[src/rtl/nios2_dct_packer_if.sv]
// Symbol-intake / frame-output / end-of-test bundle between the DCT packer and its trace sink.
interface nios2_dct_packer_if #(
   parameter int unsigned SYM_W = 2,
   parameter int unsigned SLOTS = 15
);
   localparam int unsigned BUF_W = SYM_W * SLOTS;
   localparam int unsigned CNT_W = $clog2(SLOTS + 1);

   logic             sym_valid;
   logic [SYM_W-1:0] sym_data;
   logic             sym_ready;
   logic             flush;
   logic             end_req;
   logic [BUF_W-1:0] dct_buffer;
   logic [CNT_W-1:0] dct_count;
   logic             out_valid;
   logic             out_ready;
   logic             test_ending;
   logic             test_has_ended;

   // Packer side: consumes symbols, produces frames and end-of-test status.
   modport master (
      input  sym_valid,
      input  sym_data,
      output sym_ready,
      input  flush,
      input  end_req,
      output dct_buffer,
      output dct_count,
      output out_valid,
      input  out_ready,
      output test_ending,
      output test_has_ended
   );

   // Trace logic + sink side.
   modport slave (
      output sym_valid,
      output sym_data,
      input  sym_ready,
      output flush,
      output end_req,
      input  dct_buffer,
      input  dct_count,
      input  out_valid,
      output out_ready,
      input  test_ending,
      input  test_has_ended
   );
endinterface

[src/rtl/nios2_dct_packer.sv]
// Packs 2-bit trace symbols into 15-slot frames behind a double buffer (accumulator + output
// register) and sequences the end-of-test drain handshake toward the trace sink.
module nios2_dct_packer #(
   parameter int unsigned SYM_W = 2,
   parameter int unsigned SLOTS = 15
) (
   input  logic                clk,
   input  logic                reset_n,
   nios2_dct_packer_if.master  bus
);
   localparam int unsigned BUF_W = SYM_W * SLOTS;
   localparam int unsigned CNT_W = $clog2(SLOTS + 1);
   localparam logic [CNT_W-1:0] CNT_FULL = CNT_W'(SLOTS);

   localparam logic [1:0] ST_RUN   = 2'd0;
   localparam logic [1:0] ST_DRAIN = 2'd1;
   localparam logic [1:0] ST_ENDED = 2'd2;

   logic [1:0]       state_q, state_d;
   logic [BUF_W-1:0] acc_q, acc_d;
   logic [CNT_W-1:0] cnt_q, cnt_d;
   logic             flush_pend_q, flush_pend_d;
   logic [BUF_W-1:0] dct_buffer_q, dct_buffer_d;
   logic [CNT_W-1:0] dct_count_q, dct_count_d;
   logic             out_valid_q, out_valid_d;
   logic             sym_ready_q, sym_ready_d;
   logic             test_ending_q, test_ending_d;
   logic             test_has_ended_q, test_has_ended_d;

   logic             accept;
   logic             out_free;
   logic             flush_req;
   logic             complete;
   logic [BUF_W-1:0] acc_upd;
   logic [CNT_W-1:0] cnt_upd;

   // Next-state: accumulator update, frame hand-off, flush bookkeeping and FSM.
   always_comb begin
      state_d          = state_q;
      acc_d            = acc_q;
      cnt_d            = cnt_q;
      flush_pend_d     = flush_pend_q;
      dct_buffer_d     = dct_buffer_q;
      dct_count_d      = dct_count_q;
      out_valid_d      = out_valid_q;
      acc_upd          = acc_q;
      cnt_upd          = cnt_q;

      accept   = bus.sym_valid && sym_ready_q;
      out_free = !out_valid_q || bus.out_ready;

      if (accept) begin
         acc_upd = {acc_q[BUF_W-SYM_W-1:0], bus.sym_data};
         cnt_upd = cnt_q + CNT_W'(1);
      end

      // DRAIN behaves as a standing flush so any residue is framed out.
      flush_req = flush_pend_q
               || (state_q == ST_DRAIN)
               || ((state_q == ST_RUN) && (bus.flush || bus.end_req));

      complete = (cnt_upd == CNT_FULL) || (flush_req && (cnt_upd != '0));

      if (out_valid_q && bus.out_ready) begin
         out_valid_d = 1'b0;
      end

      if (complete && out_free) begin
         dct_buffer_d = acc_upd;
         dct_count_d  = cnt_upd;
         out_valid_d  = 1'b1;
         acc_d        = '0;
         cnt_d        = '0;
         flush_pend_d = 1'b0;
      end else begin
         acc_d        = acc_upd;
         cnt_d        = cnt_upd;
         flush_pend_d = flush_req && (cnt_upd != '0);
      end

      case (state_q)
         ST_RUN: begin
            if (bus.end_req) begin
               state_d = ST_DRAIN;
            end
         end
         ST_DRAIN: begin
            if ((cnt_q == '0) && !flush_pend_q && out_free) begin
               state_d = ST_ENDED;
            end
         end
         ST_ENDED: begin
            state_d = ST_ENDED;
         end
         default: begin
            state_d = ST_RUN;
         end
      endcase

      // Status outputs are registered images of the next state.
      sym_ready_d      = (state_d == ST_RUN) && !flush_pend_d && (cnt_d != CNT_FULL);
      test_ending_d    = (state_d == ST_DRAIN);
      test_has_ended_d = (state_d == ST_ENDED);
   end

   always_ff @(posedge clk) begin
      if (!reset_n) begin
         state_q          <= ST_RUN;
         acc_q            <= '0;
         cnt_q            <= '0;
         flush_pend_q     <= 1'b0;
         dct_buffer_q     <= '0;
         dct_count_q      <= '0;
         out_valid_q      <= 1'b0;
         sym_ready_q      <= 1'b1;
         test_ending_q    <= 1'b0;
         test_has_ended_q <= 1'b0;
      end else begin
         state_q          <= state_d;
         acc_q            <= acc_d;
         cnt_q            <= cnt_d;
         flush_pend_q     <= flush_pend_d;
         dct_buffer_q     <= dct_buffer_d;
         dct_count_q      <= dct_count_d;
         out_valid_q      <= out_valid_d;
         sym_ready_q      <= sym_ready_d;
         test_ending_q    <= test_ending_d;
         test_has_ended_q <= test_has_ended_d;
      end
   end

   assign bus.sym_ready      = sym_ready_q;
   assign bus.dct_buffer     = dct_buffer_q;
   assign bus.dct_count      = dct_count_q;
   assign bus.out_valid      = out_valid_q;
   assign bus.test_ending    = test_ending_q;
   assign bus.test_has_ended = test_has_ended_q;

endmodule
[src/flat_wrapper.sv]
// flat-port wrapper written by rule: the top's interface ports become plain ports
module nios2_dct_packer_flat 
#(
   parameter int unsigned SYM_W = 2,
   parameter int unsigned SLOTS = 15
)
  (clk, reset_n, bus_sym_valid, bus_sym_data, bus_sym_ready, bus_flush, bus_end_req, bus_dct_buffer, bus_dct_count, bus_out_valid, bus_out_ready, bus_test_ending, bus_test_has_ended);
  nios2_dct_packer_if #(.SYM_W(SYM_W), .SLOTS(SLOTS)) bus_i ();
  input  logic clk;
  input  logic reset_n;
  input wire logic [$bits(bus_i.sym_valid)-1:0] bus_sym_valid;
  input wire logic [$bits(bus_i.sym_data)-1:0] bus_sym_data;
  output wire logic [$bits(bus_i.sym_ready)-1:0] bus_sym_ready;
  input wire logic [$bits(bus_i.flush)-1:0] bus_flush;
  input wire logic [$bits(bus_i.end_req)-1:0] bus_end_req;
  output wire logic [$bits(bus_i.dct_buffer)-1:0] bus_dct_buffer;
  output wire logic [$bits(bus_i.dct_count)-1:0] bus_dct_count;
  output wire logic [$bits(bus_i.out_valid)-1:0] bus_out_valid;
  input wire logic [$bits(bus_i.out_ready)-1:0] bus_out_ready;
  output wire logic [$bits(bus_i.test_ending)-1:0] bus_test_ending;
  output wire logic [$bits(bus_i.test_has_ended)-1:0] bus_test_has_ended;
  assign bus_i.sym_valid = bus_sym_valid;
  assign bus_i.sym_data = bus_sym_data;
  assign bus_sym_ready = bus_i.sym_ready;
  assign bus_i.flush = bus_flush;
  assign bus_i.end_req = bus_end_req;
  assign bus_dct_buffer = bus_i.dct_buffer;
  assign bus_dct_count = bus_i.dct_count;
  assign bus_out_valid = bus_i.out_valid;
  assign bus_i.out_ready = bus_out_ready;
  assign bus_test_ending = bus_i.test_ending;
  assign bus_test_has_ended = bus_i.test_has_ended;
  nios2_dct_packer #(.SYM_W(SYM_W), .SLOTS(SLOTS)) u_core (.clk(clk), .reset_n(reset_n), .bus(bus_i));
endmodule
[config.mk]
export PLATFORM = ihp-sg13g2
export DESIGN_NAME = nios2_dct_packer_flat
export DESIGN_NICKNAME = d
export VERILOG_FILES = /design/src/rtl/nios2_dct_packer_if.sv /design/src/rtl/nios2_dct_packer.sv /design/src/flat_wrapper.sv
export SDC_FILE = /design/constraint.sdc
export NUM_CORES = 1
export LEC_CHECK = 0
export BUFFER_PORTS_ARGS = -buffer_cell sg13g2_buf_2
export CORE_UTILIZATION = 52
export DETAILED_ROUTE_END_ITERATION = 10
export GPL_ROUTABILITY_DRIVEN = 0
export PLACE_DENSITY = 0.78
export SYNTH_ARGS = -nofsm -noshare
export SYNTH_HDL_FRONTEND = slang
export SYNTH_SLANG_ARGS = --single-unit
[constraint.sdc]
create_clock -name clk -period 1.04 [get_ports clk]
set_input_delay 0.052 -clock clk [delete_from_list [all_inputs] [get_ports clk]]
set_output_delay 0.052 -clock clk [all_outputs]
set_load 0.02 [all_outputs]
## Yosys cells after proc, flatten, opt, wreduce, memory -nomap -nowiden

Cells that the tools add are included.

- Add/subtract/negate cells: 1
- Multiply operators: 0
- Divide/modulo/power cells: 0
- Order comparisons: 0
- Eq/ne operators: 6
- Shift operators: 0
- Muxes and demuxes: 9
- Bitwise gates (word level): 1
- Reductions and logical operators: 23

Operator list:

| kind | count |
|---|---|
| $mux W30 | 1 |
| $logic_and A1 B1 Y1 | 9 |
| $mux W4 | 2 |
| $pmux W2 S3 | 1 |
| $logic_or A1 B1 Y1 | 5 |
| $add A4 B1 Y4 const B | 1 |
| $eq A2 B1 Y1 const B | 2 |
| $eq A2 B2 Y1 const B | 2 |
| $eq A4 B4 Y1 const B | 1 |
| $logic_not A2 Y1 | 2 |
| $logic_not A4 Y1 | 1 |
| $mux W2 | 2 |
| $ne A4 B4 Y1 const B | 1 |
| $reduce_bool A4 Y1 | 1 |
| $logic_not A1 Y1 | 3 |
| $mux W1 | 3 |
| $reduce_bool A2 Y1 | 1 |
| $reduce_or A2 Y1 | 1 |
| $not A1 Y1 | 1 |

- Flip-flop bits (word level): 75
- Bits in latches: 0
- Memory bits (writable): 0
- ROM bits: 0
- Input port bits: 8
- Output and inout bits: 38
- Logic and storage cells: 50
- Memories: 0

## Logic depth before layout (Yosys ltp)

Gate-level depths: netlist of run 1.

- Depth in word-level cells: 10
- Gate-level depth with buffers: 8

## Least setup slack after synthesis of run 1

OpenSTA, ideal clock, no wires.

- Kind: reg-to-reg
- From: register u_core.sym_ready_q, in the netlist u_core.bus.sym_ready
- To: register u_core.dct_count_q[3], in the netlist u_core.bus.dct_count[3]
- Arrival: 1.071 ns
- Data required time: 0.918 ns
- Setup slack: -0.153 ns
- Cell stages (with the launch flop): 8
- Buffers on the path: 2
- Cell sequence: dfrbpq_1 > and4_1 > a22oi_1 > a22oi_1 > buf_4 > or2_1 > buf_8 > mux2_1

- Longest elaborated chain between the ends: 6
- Elaborated cells on any way between the ends: 7
- Those cells by class: eq/ne: 1; mux: 1; reduce/logical: 5

Ends and longest elaborated chain:

| what | line | text |
|---|---|---|
| from (decl) | nios2_dct_packer.sv:26 | `logic sym_ready_q, sym_ready_d;` |
| from (signal assigned) | nios2_dct_packer.sv:126 | `sym_ready_q <= sym_ready_d;` |
| $logic_and A1 B1 Y1 * | nios2_dct_packer.sv:49 | `accept = bus.sym_valid && sym_ready_q;` |
| $mux W4 * | nios2_dct_packer.sv:52 | `if (accept) begin` |
| $reduce_bool A4 Y1 | nios2_dct_packer.sv:62 | `complete = (cnt_upd == CNT_FULL) \|\| (flush_req && (cnt_upd != '0));` |
| $logic_and A1 B1 Y1 | nios2_dct_packer.sv:62 |  |
| $logic_or A1 B1 Y1 | nios2_dct_packer.sv:62 |  |
| $logic_and A1 B1 Y1 | nios2_dct_packer.sv:68 | `if (complete && out_free) begin` |
| to (signal assigned) | nios2_dct_packer.sv:124 | `dct_count_q <= dct_count_d;` |
| to (decl) | nios2_dct_packer.sv:24 | `logic [CNT_W-1:0] dct_count_q, dct_count_d;` |

Every way passes the cells marked *; elsewhere a longest branch is shown, timed or not.
A chain may end at the register's enable or synchronous reset.

## Worst setup path after layout of run 1

- From: register u_core.cnt_q[0]
- To: register u_core.acc_q[19]

- Longest elaborated chain between the ends: 7
- Elaborated cells on any way between the ends: 8
- Those cells by class: add/sub: 1; eq/ne: 1; mux: 1; reduce/logical: 5

Ends and longest elaborated chain:

| what | line | text |
|---|---|---|
| from (decl) | nios2_dct_packer.sv:21 | `logic [CNT_W-1:0] cnt_q, cnt_d;` |
| from (signal assigned) | nios2_dct_packer.sv:121 | `cnt_q <= cnt_d;` |
| $add A4 B1 Y4 | nios2_dct_packer.sv:54 | `cnt_upd = cnt_q + CNT_W'(1);` |
| $mux W4 * | nios2_dct_packer.sv:52 |  |
| $reduce_bool A4 Y1 | nios2_dct_packer.sv:62 |  |
| $logic_and A1 B1 Y1 | nios2_dct_packer.sv:62 |  |
| $logic_or A1 B1 Y1 * | nios2_dct_packer.sv:62 |  |
| $logic_and A1 B1 Y1 * | nios2_dct_packer.sv:68 |  |
| $reduce_or A2 Y1 (no line) * | -- |  |
| to (signal assigned) | nios2_dct_packer.sv:109 | `acc_q <= '0;` |
| to (signal assigned) | nios2_dct_packer.sv:120 | `acc_q <= acc_d;` |
| to (decl) | nios2_dct_packer.sv:20 | `logic [BUF_W-1:0] acc_q, acc_d;` |

Marked as above.

==> impl_metrics.ini, run 1 <==
[timing]
setup_violations = 70
rsz0062_at_grt = true
fin_ws_ns = -0.2087
worst_slew_pin_slew_ns = 0.1986
finalSetupTns_ns = -12.11
fin_crit_ns = 1.249
drv_fanout = 1
slew_headroom_pct = 92.08
whs_ns = 0.02901
fmaxAchievable_ghz = 0.8008
hold_viol = 0
period_share_pct = 120.1
worst_clock_skew_ns = 0.004197
maxSlewViolCount = 0

[critical_path]
worstPathArrival_ns = 1.47
rr_startpoint = u_core.cnt_q[0]
crit_top_cell = a22oi_1
crit_slowest_cell = dfrbpq_2
endpoint_kind = flop
path_cells = nor4_2, a22oi_1, a22oi_1, o21ai_1, buf_2, buf_8, buf_16, a21oi_2
critPathMaxStageDelay_ns = 0.20
worstSetupStartpointType = flop
critPathLaunch = u_core.cnt_q[0]
critPathMaxFanout = 7
required_ns = 1.26
path_class = reg -> reg

[yosys]
yosysTopAreaCellShare_pct = 56.98
synthTopCellsByArea = dfrbpq_1 (57%), nand2_1 (7.1%), a21oi_1 (5.8%)
synth.distinct_cells = 26
syn-cell-area_um2 = 6276
synth.yosys.seq_area_share_pct = 56.98
synth-seq-cells = 73
syn_avg_cell_area_um2 = 17.29
synth_top_area_cell = dfrbpq_1
synthCells = 363
synth_warnings = 1

[detailed_routing]
drt_pass1_iterations = 4
dr_total_vias = 3052
vias_per_cell = 5.244
post_drt_wl_per_cell_um = 21.38
drt_iter0_drc = 130
drc = 0
routed_wl_mm = 12.44
final_antenna_net_count = 0

[cells_and_area]
final_cell_mix = tiehi (73), dfrbpq_1 (69), buf_2 (61)
fill_cells = 485
final_core_util_pct = 76.94
num-nets-final = 577
instances_no_fill = 582
stdcell_area_um2 = 8912
antenna_cells = 0
area_growth_pct = 42.01
layout_commonest_cell = tiehi
drive_above_1_share_pct = 29.55

[placement]
hpwl_mm = 8.662
dpl-instance-area_um2 = 7737
place_ws_ns = -0.2199
io_buffer_count = 45
placed_cells = 537

[min_path]
hp-class = in -> reg
hold_start = bus_end_req

[die]
start_util_pct = 54.18
die-area_um2 = 20980
fp-row-count = 28
die_y_um = 144.9
nWellTaps = 0
die_w_um = 144.9
io_pins = 46
coreArea_um2 = 11580

[pwr]
ir_drop_mv = 14.50
p_total_mw = 7.971
powerDensity_nw_per_um2 = 894.3
cellLeakagePower_nw = 240.8

[global_route]
grt_pass1_wl_mm = 19.30
grt_pass1_vias = 3139
antenna_found_initial = 0
grt_overflow = 0
grt_max_degree = 17
grt_usage_pct = 8.015

[job]
maxCapViolCount = 0

[clock_network]
cts.sink_count = 73
root_buffer = buf_4
clk_pin_slew_worst_paths_ns = 0.03
tritoncts = done
clkLatencyLatePin_ns = 0.34
numCtsBuffers = 17
clockBufferDepth = 2
h-tree-depth = 4

[run_status]
status = finished, violations left
violations = fanout limit, setup timing
==> cell usage after synthesis <==
library cell   n
dfrbpq_1      73
nand2_1       61
a21oi_1       40
o21ai_1       37
inv_1         35
nand3_1       30
a21oi_2       25
buf_1         14
buf_8          7
and2_1         5
nand2b_1       5
nor2b_2        4
xnor2_1        4
buf_2          3
nor3_1         3
a22oi_1        2
and4_1         2
buf_4          2
mux2_1         2
nand4_1        2
nor2b_1        2
nor2_1         1
nor2_2         1
nor4_2         1
or2_1          1
tiehi          1
==> logic make-up (layout without fill, tap and decap cells) <==
logic type	Yosys count	count (layout)	share of synthesized area (%)
other	1	73	0.1156
flip-flops	73	73	56.98
buffers and inverters	61	208	8.182
AO/OA/AOI/OAI	104	104	17.26
AND/OR/NAND/NOR	118	118	15.96
XOR/XNOR	4	4	0.9251
multiplexers	2	2	0.5782
==> flip-flops by register name (all words and copies together) (netlist names) <==
register               cells
u_core.bus.sym_ready       1
u_core.state_q             2
u_core.cnt_q               4
u_core.acc_q              30
u_core.flush_pend_q        1
u_core.bus.dct_count       4
u_core.bus.dct_buffer     30
u_core.bus.out_valid       1
==> critical path: cells and delay by family, from the launching register on <==
family                 cells  cell delay (ns)
AO/OA/AOI/OAI              4             0.48
buffers and inverters      3             0.27
flip-flops                 1             0.20
AND/OR/NAND/NOR            1             0.17
==> worst paths after layout <==
check / end / slack, ns / depth (start not counted)
worst max-delay path: u_core.acc_q[19] / -0.21 / 8
worst min-delay path: u_core.state_q[0] / 0.03 / 4
worst max register to register: u_core.acc_q[19] / -0.21 / 8
worst min register to register: u_core.bus.dct_buffer[19] / 0.29 / 2
==> routing by layer <==
metal | track usage (%) | share of wire (%) | up-vias | routed length [um]
Metal1 | - | - | 1613 | -
Metal2 | 21.78 | 57 | 1362 | 7125
Metal3 | 11.40 | 39 | 77 | 4836
Metal4 | 0.2182 | 3.9 | 0 | 479
Metal5 | 0 | 0 | - | 0
==> what timing repair did <==
action | 4_1_cts | 5_1_grt
hold buffers | 4 | 0
endpoints found under the hold margin | 6 | 0
setup endpoints to repair | 70 | 70
pin swaps | 23 | 33
resized for setup | 42 | 26
setup buffers | 6 | 4
==> area by class of cell <==
class / count / area (um^2) / area share (%)
Clock buffer: 25 / 450.0 / 5.049
Timing Repair Buffer: 141 / 1758 / 19.73
Clock inverter: 7 / 38.10 / 0.4275
Sequential cell: 73 / 3583 / 40.21
Multi-Input combinational cell: 228 / 2362 / 26.51
Inverter: 35 / 190.5 / 2.138
Tie cell: 73 / 529.8 / 5.945
==> power breakdown <==
part           internal, mW  total [mW]  switching (mW)
Combinational         0.831        1.67           0.842
Clock                  1.27        2.07           0.802
Sequential             4.14        4.23          0.0838
Total                  6.24        7.97            1.73
Power figures use the tool's default switching activity.
==> run 2, diff against run 1 <==
--- a/config.mk
+++ b/config.mk
@@ -6,6 +6,7 @@
 export NUM_CORES = 1
 export LEC_CHECK = 0
 export BUFFER_PORTS_ARGS = -buffer_cell sg13g2_buf_2
+export CORE_ASPECT_RATIO = 1.4
 export CORE_UTILIZATION = 52
 export DETAILED_ROUTE_END_ITERATION = 10
 export GPL_ROUTABILITY_DRIVEN = 0
==> impl_metrics.ini, run 2 (synthesis results as in run 1) <==
[clock_network]
clk_pin_slew_worst_paths_ns = 0.03
cts.sink_count = 73
clkLatencyLatePin_ns = 0.34
numCtsBuffers = 17
clockBufferDepth = 2
root_buffer = buf_4
tritoncts = done
h-tree-depth = 4

[global_route]
grt_pass1_wl_mm = 19.36
grt_overflow = 0
grt_pass1_vias = 3116
grt_usage_pct = 8.295
antenna_found_initial = 0
grt_max_degree = 17

[die]
coreArea_um2 = 11840
start_util_pct = 52.99
die_w_um = 127.9
die-area_um2 = 21090
io_pins = 46
nWellTaps = 0
die_y_um = 165.0
fp-row-count = 34

[timing]
setup_violations = 70
worst_clock_skew_ns = 0.004832
fin_crit_ns = 1.256
fmaxAchievable_ghz = 0.7960
maxSlewViolCount = 0
hold_viol = 0
period_share_pct = 120.8
rsz0062_at_grt = true
slew_headroom_pct = 92.31
fin_ws_ns = -0.2163
worst_slew_pin_slew_ns = 0.1927
whs_ns = 0.1181
drv_fanout = 1

[critical_path]
required_ns = 1.24
path_class = reg -> reg
path_cells = and4_1, a22oi_1, a22oi_1, buf_2, buf_2, buf_8, buf_8, o21ai_1, a21oi_1
critPathMaxStageDelay_ns = 0.21
reg2reg_to = u_core.bus.dct_buffer[9]
rr_startpoint = u_core.cnt_q[0]
rrSetupSlack_ns = -0.22
worstSetupStartpointType = flop
crit_slowest_cell = dfrbpq_1
worstPathArrival_ns = 1.46
reg2regPathDepth = 9
critPathLaunch = u_core.cnt_q[0]
critPathMaxFanout = 5
endpoint_kind = flop
crit_end = u_core.bus.dct_buffer[9]

[detailed_routing]
top_layer = Metal4
dr_total_vias = 3058
drt_pass1_iterations = 4
drt_iter0_drc = 199
wl_metal3_mm = 4.253
final_antenna_net_count = 0
post_drt_wl_per_cell_um = 20.84
metal2_length_mm = 7.890
vias_per_cell = 5.148
routed_wl_mm = 12.38
drc = 0
wl_metal4_um = 234

[cells_and_area]
instances_no_fill = 594
layout_commonest_cell = tiehi
stdcell_area_um2 = 8818
area_growth_pct = 40.50
drive_above_1_share_pct = 28.96
final_cell_mix = tiehi (73), buf_1 (71), dfrbpq_1 (70)
fill_cells = 475
num-nets-final = 597
antenna_cells = 0

[placement]
dpl-instance-area_um2 = 7802
placed_cells = 554
hpwl_mm = 8.535
io_buffer_count = 45

[pwr]
ir_drop_mv = 7.564
powerDensity_nw_per_um2 = 876.6
cellLeakagePower_nw = 264.7
p_total_mw = 7.730

[run_status]
violations = fanout limit, setup timing
status = finished, violations left

[min_path]
hp-class = in -> reg

[job]
maxCapViolCount = 0
## run 2: worst min-delay path by stage
| stage | from | endpoint | slack [ns] | cells past startpoint |
|---|---|---|---|---|
| final | bus_flush | u_core.flush_pend_q | 0.12 | 4 |
| after global routing | bus_sym_valid | u_core.flush_pend_q | 0.13 | 5 |
| after CTS | bus_end_req | u_core.state_q[0] | 0.002 | 4 |
| after detailed placement | u_core.bus.dct_buffer[19] | u_core.bus.dct_buffer[19] | 0.28 | 2 |
| after global placement | u_core.bus.dct_buffer[28] | u_core.bus.dct_buffer[28] | 0.28 | 2 |
| after floorplan | bus_sym_data[0] | u_core.acc_q[0] | 0.17 | 2 |
## run 2: area by class of cell
class	instances	area, um^2	area share, %
flip-flops and latches	73	3582	40.62
inverters	35	190.5	2.160
tie cells	73	529.8	6.008
multi-input cells	228	2366	26.83
repair buffers	161	1720	19.51
clock inverters	7	38.10	0.4321
clock buffers	17	391.9	4.444
## run 2: worst max-delay path, delay by kind of cell, from the launching register on
kind / cells / cell delay, ns
AOI/OAI and AO/OA: 4 / 0.36
DFF: 1 / 0.21
buffers and inverters: 4 / 0.38
and+or+nand+nor: 1 / 0.19
## run 2: stage by stage
stage	utilization (%)	setup TNS (ns)	worst slack [ns]
after floorplan	-	-4.855	-0.09279
after global placement	65.87	-7.315	-0.1373
after detailed placement	65.87	-8.788	-0.1579
after CTS	72.75	-8.426	-0.1487
after global routing	74.45	-16.34	-0.2821
final	74.45	-11.92	-0.2163
## run 2: layer usage
metal	vias to the layer above	GRT usage, %
Metal1	1653	-
Metal2	1344	24.10
Metal3	61	10.66
Metal4	0	0.04513
Metal5	-	0
## run 2: what timing repair did
| item | in CTS | in global routing |
|---|---|---|
| hold buffers | 4 | 1 |
| setup buffers | 5 | 7 |
| pin swaps | 20 | 25 |
| endpoints found under the setup margin | 70 | 71 |
| resized for setup | 45 | 22 |
| hold endpoints to repair | 6 | 1 |
## run 2: power by group
| part | internal, mW | switching, mW | total, mW |
|---|---|---|---|
| clock | 1.18 | 0.763 | 1.94 |
| sequential | 4.14 | 0.0869 | 4.23 |
| combinational | 0.738 | 0.819 | 1.56 |
==> run 3, diff against run 2 <==
--- a/config.mk
+++ b/config.mk
@@ -11,6 +11,7 @@
 export DETAILED_ROUTE_END_ITERATION = 10
 export GPL_ROUTABILITY_DRIVEN = 0
 export PLACE_DENSITY = 0.78
+export SETUP_SLACK_MARGIN = 0.5
 export SYNTH_ARGS = -nofsm -noshare
 export SYNTH_HDL_FRONTEND = slang
 export SYNTH_SLANG_ARGS = --single-unit
==> impl_metrics.ini, run 3 (synthesis results as in run 1) <==
[timing]
period_share_pct = 131.0
whs_ns = -0.08333
hold_viol = 3
rsz0062_at_grt = true
finalSetupTns_ns = -18.56
worst_clock_skew_ns = 0.008751
fin_ws_ns = -0.3227
maxSlewViolCount = 0
slew_headroom_pct = 91.72
worst_slew_pin_slew_ns = 0.2077
setup_violations = 71
drv_fanout = 1
fin_crit_ns = 1.363
fmaxAchievable_ghz = 0.7339

[pwr]
ir_drop_mv = 6.826
p_total_mw = 8.665
powerDensity_nw_per_um2 = 880.8
cellLeakagePower_nw = 245.2

[cells_and_area]
final_cell_mix = buf_1 (89), tiehi (73), buf_8 (71)
drive_above_1_share_pct = 35.14
multi_input_area_um2 = 2386
area_growth_pct = 56.75
num-nets-final = 604
fill_cells = 352
instances_no_fill = 609
antenna_cells = 0
layout_commonest_cell = buf_1
seqCellArea_um2 = 3651

[critical_path]
worstSetupStartpointType = flop
worstPathArrival_ns = 1.57
path_class = reg -> reg
reg2regPathDepth = 8
required_ns = 1.25
critPathMaxFanout = 8
endpoint_kind = flop

[clock_network]
root_buffer = buf_4
numCtsBuffers = 17
clk_pin_slew_worst_paths_ns = 0.04
clockBufferDepth = 2
holdBufCountCts = 1
cts.sink_count = 73
clkLatencyLatePin_ns = 0.35
h-tree-depth = 4
tritoncts = done

[min_path]
hold_depth = 3
hp-class = in -> reg

[global_route]
antenna_found_initial = 0
grt_pass1_wl_mm = 22.39
grt_usage_pct = 9.735
grt_pass1_vias = 3343
grt_overflow = 0
grt_max_degree = 17

[detailed_routing]
routed_wl_mm = 16.35
drt_iter0_drc = 310
post_drt_wl_per_cell_um = 26.85
drc = 0
dr_total_vias = 3636
drt_pass1_iterations = 5
final_antenna_net_count = 0
vias_per_cell = 5.970

[run_status]
violations = hold timing, fanout limit, setup timing
status = finished, violations left

[die]
io_pins = 46
nWellTaps = 0
die_w_um = 127.9
die-area_um2 = 21090
fp-row-count = 34
coreArea_um2 = 11840
die_y_um = 165.0
start_util_pct = 52.99

[placement]
io_buffer_count = 45
placed_cells = 534
hpwl_mm = 8.747

[job]
maxCapViolCount = 0
[run 3: metal layers]
| layer | wire (um) | track usage, % | part of all wire, % | vias to the layer above |
|---|---|---|---|---|
| Metal1 | - | - | - | 1675 |
| Metal2 | 9075 | 28.59 | 56 | 1730 |
| Metal3 | 5602 | 11.83 | 34 | 224 |
| Metal4 | 1620 | 0.6318 | 9.9 | 7 |
| Metal5 | 51 | 0 | 0.31 | - |
[run 3: final cells by class]
type | instances | area share [%]
Sequential cell | 73 | 37.11
Tie cell | 73 | 5.385
Multi-Input combinational cell | 228 | 24.25
Clock inverter | 7 | 0.3873
Timing Repair Buffer | 168 | 26.36
Clock buffer | 25 | 4.574
Inverter | 35 | 1.937
[run 3: worst paths after layout]
| path | to | slack, ns | start |
|---|---|---|---|
| max | u_core.acc_q[19] | -0.32 | u_core.cnt_q[2] |
| min | u_core.acc_q[1] | -0.08 | bus_sym_data[1] |
| max reg2reg | u_core.acc_q[19] | -0.32 | u_core.cnt_q[2] |
| min reg2reg | u_core.bus.dct_buffer[9] | 0.31 | u_core.bus.dct_buffer[9] |
[run 3: critical path, stage by stage (launching register included)]
cell	delay (ns)
dfrbpq_2	0.20
nor4_2	0.19
a22oi_1	0.14
a22oi_1	0.12
buf_2	0.13
o21ai_1	0.14
buf_8	0.15
buf_16	0.09
a21oi_2	0.07
[run 3: timing repair]
item	4_1_cts	5_1_grt
gates resized for setup	144	22
setup buffers	29	13
endpoints found under the setup margin	111	111
pin swaps	45	18
hold endpoints to repair	4	3
[run 3: through the flow]
stage	worst slack, ns	instance area [um^2]	utilization, %
floorplan	-0.09269	6889	-
global placement	-0.1372	7659	64.66
detailed placement	-0.1915	7659	64.66
CTS	-0.1678	9460	79.87
global route	-0.3976	9838	83.06
finish	-0.3227	9838	83.06
[run 3: power by group]
part	switching (mW)	internal (mW)
clock	0.855	1.27
sequential	0.141	4.20
combinational	0.955	1.25
total	1.95	6.71
